$ cat config.mk
export PLATFORM = ihp-sg13g2
export DESIGN_NAME = led_pattern_engine
export DESIGN_NICKNAME = d
export VERILOG_FILES = /design/src/rtl/led_pkg.sv /design/src/rtl/led_tick_gen.sv /design/src/rtl/led_pattern_engine.sv
export SDC_FILE = /design/constraint.sdc
export NUM_CORES = 1
export LEC_CHECK = 0
export BUFFER_PORTS_ARGS = -buffer_cell sg13g2_buf_1
export CORE_UTILIZATION = 55
export DETAILED_ROUTE_END_ITERATION = 16
export PLACE_DENSITY = 0.78
export SYNTH_ARGS = -nofsm -noshare
export SYNTH_HDL_FRONTEND = slang
export SYNTH_HIERARCHICAL = 1
export SYNTH_SLANG_ARGS = --single-unit
$ cat constraint.sdc
create_clock -name clock -period 3.66 [get_ports clock]
set_input_delay 0.183 -clock clock [delete_from_list [all_inputs] [get_ports clock]]
set_output_delay 0.183 -clock clock [all_outputs]
set_load 0.005 [all_outputs]
$ cat src/rtl/led_pkg.sv
// rtl/led_pkg.sv - shared encodings for the LED pattern engine
package led_pkg;

  typedef enum logic [1:0] {
    MODE_STATIC = 2'd0,
    MODE_ROTATE = 2'd1,
    MODE_BOUNCE = 2'd2,
    MODE_BLINK  = 2'd3
  } mode_e;

  typedef enum logic {
    DIR_LEFT  = 1'b0,
    DIR_RIGHT = 1'b1
  } dir_e;

endpackage

$ cat src/rtl/led_tick_gen.sv
// rtl/led_tick_gen.sv - step-rate prescaler, one tick every CLK_FREQ/STEP_HZ cycles
module led_tick_gen #(
  parameter int CLK_FREQ = 100_000_000,
  parameter int STEP_HZ  = 4
) (
  input  logic clock,
  input  logic reset,
  input  logic clr,
  output logic tick
);

  localparam int DIV = CLK_FREQ / STEP_HZ;
  localparam int CW  = $clog2(DIV);
  localparam logic [CW-1:0] LAST = CW'(DIV - 1);

  logic [CW-1:0] r_cnt;

  always_ff @(posedge clock or posedge reset) begin
    if (reset) begin
      r_cnt <= '0;
    end else if (clr || (r_cnt == LAST)) begin
      r_cnt <= '0;
    end else begin
      r_cnt <= r_cnt + 1'b1;
    end
  end

  // Tick spans the whole last count so the step lands on the edge that wraps it.
  assign tick = (r_cnt == LAST);

endmodule

$ cat src/rtl/led_pattern_engine.sv
// rtl/led_pattern_engine.sv - LED pattern register with serial/parallel load and animation
module led_pattern_engine
  import led_pkg::*;
#(
  parameter int LED_WIDTH = 16,
  parameter int CLK_FREQ  = 100_000_000,
  parameter int STEP_HZ   = 4,
  parameter logic [LED_WIDTH-1:0] RESET_PATTERN = LED_WIDTH'(1)
) (
  input  logic                 clock,
  input  logic                 reset,
  input  logic                 D,
  input  logic                 LD,
  input  logic                 pl_en,
  input  logic [LED_WIDTH-1:0] pl_data,
  input  logic [1:0]           mode,
  output logic [LED_WIDTH-1:0] led,
  output logic                 tick
);

  logic [LED_WIDTH-1:0] r_pattern;
  dir_e                 r_dir;
  logic                 r_blank;
  mode_e                r_mode_q;

  logic w_mode_chg;
  logic w_tick;

  assign w_mode_chg = (mode != r_mode_q);

  led_tick_gen #(
    .CLK_FREQ(CLK_FREQ),
    .STEP_HZ (STEP_HZ)
  ) u_tick_gen (
    .clock(clock),
    .reset(reset),
    .clr  (w_mode_chg),
    .tick (w_tick)
  );

  always_ff @(posedge clock or posedge reset) begin
    if (reset) begin
      r_pattern <= RESET_PATTERN;
      r_dir     <= DIR_LEFT;
      r_blank   <= 1'b0;
      r_mode_q  <= MODE_STATIC;
    end else begin
      if (w_mode_chg) begin
        r_mode_q <= mode_e'(mode);
        r_blank  <= 1'b0;
        r_dir    <= DIR_LEFT;
      end

      // Loads outrank the step; a mode change also cancels the step for this edge.
      if (pl_en) begin
        r_pattern <= pl_data;
      end else if (LD) begin
        r_pattern <= {r_pattern[LED_WIDTH-2:0], D};
      end else if (w_tick && !w_mode_chg) begin
        case (r_mode_q)
          MODE_ROTATE: r_pattern <= {r_pattern[LED_WIDTH-2:0], r_pattern[LED_WIDTH-1]};
          MODE_BOUNCE: begin
            if (r_pattern != '0) begin
              if (r_dir == DIR_LEFT) begin
                if (r_pattern[LED_WIDTH-1]) r_dir <= DIR_RIGHT;
                else                        r_pattern <= r_pattern << 1;
              end else begin
                if (r_pattern[0]) r_dir <= DIR_LEFT;
                else              r_pattern <= r_pattern >> 1;
              end
            end
          end
          MODE_BLINK:  r_blank <= ~r_blank;
          default:     ;
        endcase
      end
    end
  end

  assign led  = r_blank ? '0 : r_pattern;
  assign tick = w_tick;

endmodule

==> results of run 1 <==
-- cell families (layout without fill, tap and decap cells) --
group                     Yosys count  after routing
muxes                              19             19
xor gates and xnor gates           14             14
and+or+nand+nor                   132            132
AOI/OAI and AO/OA                  71             71
DFF                                45             45
buffers and inverters              40             92
-- power by group --
part           switching (W)  internal [W]  total (W)
registers          0.0000290      0.000697   0.000726
clock network       0.000105     0.0000927   0.000198
logic              0.0000596     0.0000601   0.000120
-- state kept, by name (all words and copies together) (netlist names) --
signal and cells:
r_blank 1, r_dir 1, r_mode_q 2, r_pattern 16, u_tick_gen/r_cnt 25
-- cell type report --
| class | count | area (µm²) |
|---|---|---|
| clock buffers | 9 | 131 |
| clock inverters | 3 | 16.3 |
| fillers | 485 | 3580 |
| inverters | 13 | 70.8 |
| multi-input cells | 236 | 2670 |
| flip-flops and latches | 45 | 2200 |
| repair buffers | 67 | 486 |
-- per-stage QoR --
step           util (%)  cells  power [W]
2_1_floorplan         -    321   0.000806
3_3_place_gp       59.3    361   0.000852
3_5_place_dp       59.3    361   0.000854
4_1_cts            60.9    373    0.00105
5_1_grt            60.9    373    0.00109
6_report           60.9    373    0.00104
-- worst paths after layout --
check / endpoint / slack (ns) / depth (start not counted)
worst max-delay path: r_pattern[5]$_DFFE_PP0P_ / 1.23 / 8
worst min-delay path: r_mode_q[1]$_DFFE_PP0P_ / 0.08 / 1
worst max register to register: r_pattern[5]$_DFFE_PP0P_ / 1.23 / 8
worst min register to register: r_dir$_DFF_PP0_ / 0.32 / 2
max in group asynchronous: u_tick_gen/r_cnt[1]$_DFF_PP0_ / 2.84 / 4
min in group asynchronous: u_tick_gen/r_cnt[12]$_DFF_PP0_ / 0.28 / 2
-- layout by cell type, fill, tap and decap left out --
| cell type | netlist | routed |
|---|---|---|
| nand4_1 | 11 | 11 |
| and4_1 | 4 | 4 |
| nand2_1 | 13 | 13 |
| a21oi_1 | 6 | 6 |
| nor2_1 | 15 | 15 |
| inv_1 | 13 | 16 |
| nand3_1 | 20 | 20 |
| or3_2 | 4 | 4 |
| and2_1 | 6 | 6 |
| or2_1 | 1 | 1 |
| nor2b_1 | 14 | 14 |
| nor3_1 | 15 | 15 |
| or4_1 | 4 | 4 |
| dfrbpq_1 | 45 | 45 |
| mux2_1 | 19 | 19 |
| a221oi_1 | 27 | 27 |
| xnor2_1 | 9 | 9 |
| nand2b_1 | 4 | 4 |
| a21o_1 | 12 | 12 |
| or3_1 | 6 | 6 |
| xor2_1 | 5 | 5 |
| a22oi_1 | 1 | 1 |
| o21ai_1 | 25 | 25 |
| buf_4 | 1 | 9 |
| nand3b_1 | 4 | 4 |
| nor4_1 | 10 | 10 |
| buf_1 | 17 | 67 |
| nor2b_2 | 1 | 1 |
-- metal layers --
layer	share of wire, %	global-route usage [%]	vias to the layer above
Metal5	0	0	-
Metal3	45	12.4	81
Metal1	-	-	1334
Metal4	3.8	0.0807	0
Metal2	51	19.7	1202
==> flow_summary.json, run 1 <==
{
  "status": "finished clean",
  "crit_chain": "and4_1 -> nand2_1 -> nor4_1 -> nand4_1 -> a21o_1 -> a221oi_1 -> buf_1 -> mux2_1",
  "grt_pass1_wl_um": 16000,
  "synth_comb_area_leader": "simple AND/OR/NAND/NOR gates",
  "initial_core_util_pct": 57.0,
  "hpwl_um": 7440,
  "synth_top_area_cell": "dfrbpq_1",
  "required_ns": 3.77,
  "ys_top_cells_by_area": "dfrbpq_1 42%, a221oi_1 7.5%, mux2_1 6.6%",
  "avgSynthCellArea_um2": 16.3,
  "syn_to_final_growth_pct": 6.95,
  "first_pass_iters": 4,
  "hp-class": "input pin to flip-flop",
  "grt_pass1_vias": 2580,
  "final_area_mm2": 0.00558,
  "skew_ns": 0.0103,
  "hold-worst-slack_ns": 0.0834,
  "p_leak_nw": 247,
  "die_h_um": 132,
  "critPathArrivalTime_ns": 2.54,
  "rsz0062_at_grt": "no",
  "clk_pin_slew_ns": 0.04,
  "vias": 2617,
  "drv_fanout": 0,
  "fmax_ghz": 0.411,
  "cts_setup_buffers": 0,
  "clock_sinks": 45,
  "cp_slowest_stage_delay_ns": 0.48,
  "slowest_stage": "a221oi_1",
  "cts_buffers": 9,
  "ys_types": 31,
  "worst_pin_slew_ns": 0.565,
  "viasPerCell": 7.02,
  "nWellTaps": 0,
  "period_share_pct": 66.5,
  "ys_seq_area_share_pct": 42.2,
  "metal4RoutedLength_um": 369,
  "port_buffers": 39,
  "final_layout_size_suffix_gt1_share_pct": 3.75,
  "synth_xor_area_share_pct": 3.89,
  "min_from": "mode[1]",
  "grtUsageTotal_pct": 7.81,
  "yosysMostFrequentCell": "dfrbpq_1",
  "die-area_mm2": 0.0175,
  "cts_max_level": 3,
  "syn_area_mm2": 0.00522,
  "clockBufferDepth": 2,
  "synthMuxAreaShare_pct": 6.60,
  "cts_tree": "done",
  "finalHoldViolCount": 0,
  "place_congestion": 0.529,
  "pwr_density_cell_mw_per_mm2": 187,
  "crit_path_start": "u_tick_gen/r_cnt[11]$_DFF_PP0_",
  "routed_wl_um": 9600,
  "synth_top_flop_cell": "dfrbpq_1",
  "synth_commonest_cells": "45 x dfrbpq_1, 27 x a221oi_1, 25 x o21ai_1",
  "startpoint_type": "flip-flop",
  "cts_hold_buf": 0,
  "drv_cap": 0,
  "grt_max_degree": 9,
  "cp_top_family": "simple AND/OR/NAND/NOR gates",
  "route.metal3.wl_um": 4290,
  "yosys_warnings": 4,
  "nets": 395,
  "crit_type": "flip-flop to flip-flop",
  "synth_compound_area_share_pct": 16.0,
  "n_antenna_cell": 0,
  "dpl_cell_area_mm2": 0.00544,
  "cp_max_fo": 8,
  "syn-num-nets": 344,
  "drcViolationCount": 0,
  "dpl_worst_slack_ns": 1.28,
  "fp.coreArea_mm2": 0.00916,
  "drt-wirelength-per-cell_um": 25.7,
  "die_w_um": 132,
  "grt_antenna_before_repair": 0,
  "syn_inst": 321,
  "netlist.area_leader.share_pct": 42.2,
  "critPathCaptureType": "flip-flop",
  "drtIter0Drc": 261,
  "setup_ws_ns": 1.23,
  "cts_resized": 0,
  "ctsRootBufferMaster": "buf_4",
  "crit_buf_inv": 1,
  "wl_metal2_um": 4940,
  "synth_simple_gate_area_share_pct": 24.7,
  "core.rowCount": 25,
  "clk_latency_ns": 0.23,
  "setup_violations": 0,
  "io_pins": 40,
  "min_period_ns": 2.43,
  "ys_ff_latch": 45,
  "reg2reg_from": "u_tick_gen/r_cnt[11]$_DFF_PP0_",
  "report.final.slew_viol_count": 0,
  "fin_tns_setup_ns": 0,
  "slew_headroom_pct": 77.5,
  "gr-total-overflow": 0,
  "drtAntennaViolNets": 0,
  "irDropWorstVdd_uv": 1340
}
Note: power is estimated with default switching activity, not from simulation.
==> run 2: changes to the inputs <==
CORE_UTILIZATION = 53   (was 55)
clock period = 2.2 ns   (was 3.66 ns; I/O delays follow)
==> flow_summary.json, run 2 (synthesized netlist as in run 1, its figures left out) <==
{
  "io_pins": 40,
  "cts_setup_buffers": 0,
  "critPathCaptureType": "flip-flop",
  "min_period_ns": 1.97,
  "drtIter0Drc": 177,
  "clockBufferDepth": 2,
  "gr-total-overflow": 0,
  "die_h_um": 134,
  "grt_antenna_before_repair": 0,
  "fp.coreArea_mm2": 0.00934,
  "hpwl_um": 7700,
  "reg2reg_slack_ns": 0.23,
  "setup_ws_ns": 0.226,
  "final_cell_mix": "72 x buf_1, 45 x dfrbpq_1, 27 x a221oi_1",
  "pwr_density_cell_mw_per_mm2": 308,
  "irDropWorstVdd_uv": 2500,
  "core.rowCount": 25,
  "crit_end": "r_pattern[5]$_DFFE_PP0P_",
  "grt_pass1_wl_um": 16300,
  "crit_type": "flip-flop to flip-flop",
  "dpl_worst_slack_ns": 0.177,
  "status": "finished clean",
  "routed_wl_um": 9990,
  "cts_tree": "done",
  "die-area_mm2": 0.0180,
  "largest_reg_flops": 25,
  "clk_pin_slew_ns": 0.04,
  "hold-worst-slack_ns": 0.141,
  "ctsRootBufferMaster": "buf_4",
  "period_share_pct": 89.7,
  "drv_fanout": 0,
  "die_w_um": 134,
  "cts_max_level": 3,
  "reg2reg_to": "r_pattern[5]$_DFFE_PP0P_",
  "grt_max_degree": 9,
  "critPathArrivalTime_ns": 2.09,
  "clock_sinks": 45,
  "grt_pass1_vias": 2707,
  "min_from": "pl_data[0]",
  "nFillCells": 500,
  "cts_buffers": 9,
  "port_buffers": 39,
  "crit_path_start": "u_tick_gen/r_cnt[0]$_DFF_PP0_",
  "setup_violations": 0,
  "first_pass_iters": 4,
  "drtAntennaViolNets": 0,
  "drcViolationCount": 0,
  "worst_pin_slew_ns": 0.388,
  "nWellTaps": 0,
  "initial_core_util_pct": 55.9,
  "n_antenna_cell": 0,
  "drt-wirelength-per-cell_um": 26.3,
  "layout.area.seq_mm2": 0.00220,
  "place_congestion": 0.505,
  "skew_ns": 0.00876,
  "fmax_ghz": 0.507,
  "drv_cap": 0,
  "grtUsageTotal_pct": 7.89,
  "top_register": "u_tick_gen/r_cnt",
  "p_leak_nw": 252,
  "nets": 402,
  "syn_to_final_growth_pct": 8.48,
  "finalHoldViolCount": 0,
  "layout_commonest_cell": "buf_1",
  "startpoint_type": "flip-flop",
  "cp_max_fo": 8,
  "required_ns": 2.32,
  "multi_input_area_mm2": 0.00269,
  "reg.largest.list": "u_tick_gen/r_cnt x25, r_pattern x16, r_mode_q x2",
  "rsz0062_at_grt": "no",
  "report.final.slew_viol_count": 0,
  "fin_tns_setup_ns": 0,
  "slew_headroom_pct": 84.5,
  "reg2reg_from": "u_tick_gen/r_cnt[0]$_DFF_PP0_",
  "hp-class": "input pin to flip-flop",
  "vias": 2642,
  "clk_latency_ns": 0.24,
  "viasPerCell": 6.95,
  "final_layout_size_suffix_gt1_share_pct": 3.95,
  "ff2ff_path_depth": 8
}
## run 2: cell count changes in the layout (fill, tap and decap cells not counted)
cell           before  now
nor4_2              0    1
nor4_1             10    9
dlygate4sd3_1       0    2
buf_1              67   72
## run 2: cell type report
type / count / area share, %
Multi-Input combinational cell: 236 / 47.4
Sequential cell: 45 / 38.9
Timing Repair Buffer: 74 / 9.80
Clock buffer: 9 / 2.31
Inverter: 13 / 1.25
Clock inverter: 3 / 0.288
## run 2: worst min-delay path by stage
stage | slack, ns | cells after the start | to
after global placement | 0.24 | 1 | r_mode_q[1]$_DFFE_PP0P_
after global routing | 0.13 | 3 | r_pattern[0]$_DFFE_PP1P_
after CTS | 0.14 | 3 | r_pattern[0]$_DFFE_PP1P_
after detailed placement | 0.24 | 1 | r_mode_q[1]$_DFFE_PP0P_
final | 0.14 | 3 | r_pattern[0]$_DFFE_PP1P_
after floorplan | 0.19 | 1 | r_mode_q[0]$_DFFE_PP0P_
## run 2: what timing repair did
action | CTS | global route
hold buffers | 2 | 0
gates resized for setup | 0 | 1
endpoints found under the hold margin | 2 | 0
setup endpoints to repair | 0 | 13
## run 2: worst max-delay path, cell delays in order, from the launching register on
cell	delay (ns)
dfrbpq_1	0.25
and4_1	0.22
nand3_1	0.21
nor4_2	0.21
nand4_1	0.15
a21o_1	0.15
a221oi_1	0.21
buf_1	0.25
mux2_1	0.20
## run 2: per-stage QoR
stage / utilization [%] / instance area [µm²] / cells / total power (W)
after floorplan: - / 5220 / 321 / 0.00134
after global placement: 58.6 / 5470 / 366 / 0.00141
after detailed placement: 58.6 / 5470 / 366 / 0.00142
after CTS: 60.5 / 5650 / 380 / 0.00175
after global routing: 60.6 / 5660 / 380 / 0.00181
final: 60.6 / 5660 / 380 / 0.00174
## run 2: power breakdown
| group | internal, W | total [W] | switching [W] |
|---|---|---|---|
| Clock | 0.000154 | 0.000340 | 0.000185 |
| Sequential | 0.00116 | 0.00120 | 0.0000428 |
| Combinational | 0.000103 | 0.000202 | 0.0000991 |
| Total | 0.00142 | 0.00174 | 0.000327 |
## run 2: per-layer routing
layer	routed length, µm	global-route usage, %
Metal2	5010	20.1
Metal4	488	0
Metal3	4490	12.3
Metal5	0	0
==> run 3: changes to the inputs <==
ABC_AREA = 1   (was unset)
==> flow_summary.json, run 3 <==
{
  "status": "finished clean",
  "critPathArrivalTime_ns": 2.03,
  "crit_buf_inv": 0,
  "reg2reg_to": "u_tick_gen/r_cnt[24]$_DFF_PP0_",
  "critPathCaptureType": "flip-flop",
  "avgSynthCellArea_um2": 12.9,
  "slowest_stage": "nand3_1",
  "grt_use_metal4_pct": 0,
  "cp_top_family": "simple AND/OR/NAND/NOR gates",
  "fmax_ghz": 0.522,
  "busiest_layer": "Metal2",
  "period_share_pct": 87.1,
  "core.rowCount": 25,
  "routed_wl_um": 9490,
  "worst_pin_slew_ns": 0.413,
  "holdPathStages": 3,
  "hp-class": "input pin to flip-flop",
  "drv_cap": 0,
  "vias": 2663,
  "synth_top_flop_cell": "dfrbpq_1",
  "grt_pass1_vias": 2633,
  "drv_fanout": 0,
  "die-area_mm2": 0.0175,
  "fin_util_pct": 60.4,
  "use_metal2_pct": 18.2,
  "gr-total-overflow": 0,
  "syn-num-nets": 413,
  "clockBufferDepth": 2,
  "cts_max_level": 3,
  "nWellTaps": 0,
  "ff2ff_path_depth": 11,
  "nFillCells": 517,
  "initial_core_util_pct": 54.8,
  "reg2reg_slack_ns": 0.28,
  "cp_slowest_stage_delay_ns": 0.26,
  "p_leak_nw": 245,
  "min_from": "pl_data[15]",
  "yosys_warnings": 4,
  "cts_tree": "done",
  "crit_type": "flip-flop to flip-flop",
  "required_ns": 2.32,
  "holdPathEnd": "r_pattern[15]$_DFFE_PP0P_",
  "final_cell_mix": "102 x nand2_1, 65 x buf_1, 58 x nor2_1",
  "die_w_um": 132,
  "drtIter0Drc": 117,
  "reg2reg_from": "u_tick_gen/r_cnt[0]$_DFF_PP0_",
  "cp_max_fo": 5,
  "layout_commonest_cell": "nand2_1",
  "top_register": "u_tick_gen/r_cnt",
  "io_pins": 40,
  "netlist.area_leader.share_pct": 43.9,
  "crit_chain": "nand2_2 -> nor3_2 -> nand4_1 -> nor3_2 -> nand3_1 -> nor3_2 -> nand3_1 -> nor3_2 -> nand2_2 -> nand2b_2 -> nor2b_2",
  "slew_headroom_pct": 83.5,
  "finalHoldViolCount": 0,
  "largest_reg_flops": 25,
  "rsz0062_at_grt": "no",
  "irDropWorstVdd_uv": 4000,
  "first_pass_iters": 4,
  "ys_seq_area_share_pct": 43.9,
  "clk_pin_slew_ns": 0.05,
  "syn_area_mm2": 0.00502,
  "min_period_ns": 1.92,
  "yosysMostFrequentCell": "nand2_1",
  "use_metal3_pct": 12.9,
  "port_buffers": 39,
  "nets": 475,
  "setup_violations": 0,
  "ys_top_cells_by_area": "dfrbpq_1 44%, nand2_1 15%, nor2_1 8.4%",
  "grt_antenna_before_repair": 0,
  "multi_input_area_mm2": 0.00242,
  "grt_max_degree": 9,
  "clock_sinks": 45,
  "n_antenna_cell": 0,
  "drt-wirelength-per-cell_um": 20.9,
  "reg.largest.list": "u_tick_gen/r_cnt x25, r_pattern x16, r_mode_q x2",
  "pwr_density_cell_mw_per_mm2": 318,
  "drtAntennaViolNets": 0,
  "fp.coreArea_mm2": 0.00916,
  "fin_tns_setup_ns": 0,
  "clk_latency_ns": 0.23,
  "synth_top_area_cell": "dfrbpq_1",
  "ys_ff_latch": 45,
  "grt_pass1_wl_um": 15300,
  "layout.area.seq_mm2": 0.00220,
  "grtUsageTotal_pct": 7.64,
  "hpwl_um": 7480,
  "final_layout_size_suffix_gt1_share_pct": 5.52,
  "cts_buffers": 9,
  "ctsRootBufferMaster": "buf_4",
  "viasPerCell": 5.88,
  "skew_ns": 0.00657,
  "syn_inst": 390,
  "place_congestion": 0.466,
  "syn_to_final_growth_pct": 10.2,
  "worst_path_most_repeated_cell": "nor3_2",
  "ys_types": 27,
  "report.final.slew_viol_count": 0,
  "die_h_um": 132,
  "startpoint_type": "flip-flop",
  "drcViolationCount": 0,
  "synth_commonest_cells": "102 x nand2_1, 58 x nor2_1, 45 x dfrbpq_1"
}
## run 3: cells by family (layout without fill, tap and decap cells)
family,after synthesis,in the layout,synth area share (%)
AOI/OAI and AO/OA,17,17,3.43
DFF,45,45,43.9
and+or+nand+nor,264,264,43.9
buffers and inverters,61,124,7.84
xor gates and xnor gates,3,3,0.867
## run 3: worst max path at each step
stage / cells after the start / start / to
after floorplan: 11 / u_tick_gen/r_cnt[0]$_DFF_PP0_ / u_tick_gen/r_cnt[24]$_DFF_PP0_
after global placement: 13 / u_tick_gen/r_cnt[11]$_DFF_PP0_ / r_pattern[13]$_DFFE_PP0P_
after detailed placement: 13 / u_tick_gen/r_cnt[12]$_DFF_PP0_ / r_pattern[6]$_DFFE_PP0P_
after CTS: 13 / u_tick_gen/r_cnt[12]$_DFF_PP0_ / r_pattern[8]$_DFFE_PP0P_
after global routing: 11 / u_tick_gen/r_cnt[0]$_DFF_PP0_ / u_tick_gen/r_cnt[24]$_DFF_PP0_
final: 11 / u_tick_gen/r_cnt[0]$_DFF_PP0_ / u_tick_gen/r_cnt[24]$_DFF_PP0_
## run 3: timing repair
action	4_1_cts	5_1_grt
hold endpoints to repair	2	0
hold buffers	2	0
setup endpoints to repair	0	8
setup buffers	0	3
resized for setup	0	0
## run 3: worst min-delay path, stage by stage
cell and delay (ns):
buf_1 0.06, a22oi_1 0.09, o21ai_1 0.07
## run 3: per-stage QoR
step / power [W] / instances / hold slack (ns) / setup slack [ns] / instance area [µm²]
detailed placement: 0.00143 / 436 / 0.223 / 0.189 / 5330
global route: 0.00183 / 453 / 0.116 / 0.105 / 5530
floorplan: 0.00135 / 390 / 0.193 / 0.601 / 5020
global placement: 0.00143 / 436 / 0.215 / 0.333 / 5330
CTS: 0.00177 / 450 / 0.109 / 0.178 / 5510
finish: 0.00176 / 453 / 0.123 / 0.285 / 5530
## run 3: report_power, final
| part | internal (W) | switching, W | total [W] |
|---|---|---|---|
| clock | 0.000154 | 0.000183 | 0.000338 |
| sequential | 0.00116 | 0.0000395 | 0.00120 |
| combinational | 0.0000921 | 0.000127 | 0.000220 |
| total | 0.00141 | 0.000350 | 0.00176 |
## run 3: routing by layer
layer	vias to the layer above	wire length, µm	part of all wire [%]
Metal1	1404	-	-
Metal3	46	4500	47
Metal5	-	18	0.19
Metal4	3	167	1.8
Metal2	1210	4800	51
## run 3: area by class of cell
class                      count  share of cell area, %
clock buffer                   9                   2.36
clock inverter                 3                  0.295
inverter                      44                   4.43
multi-input combinational    284                   43.8
sequential                    45                   39.8
timing repair buffer          68                   9.28
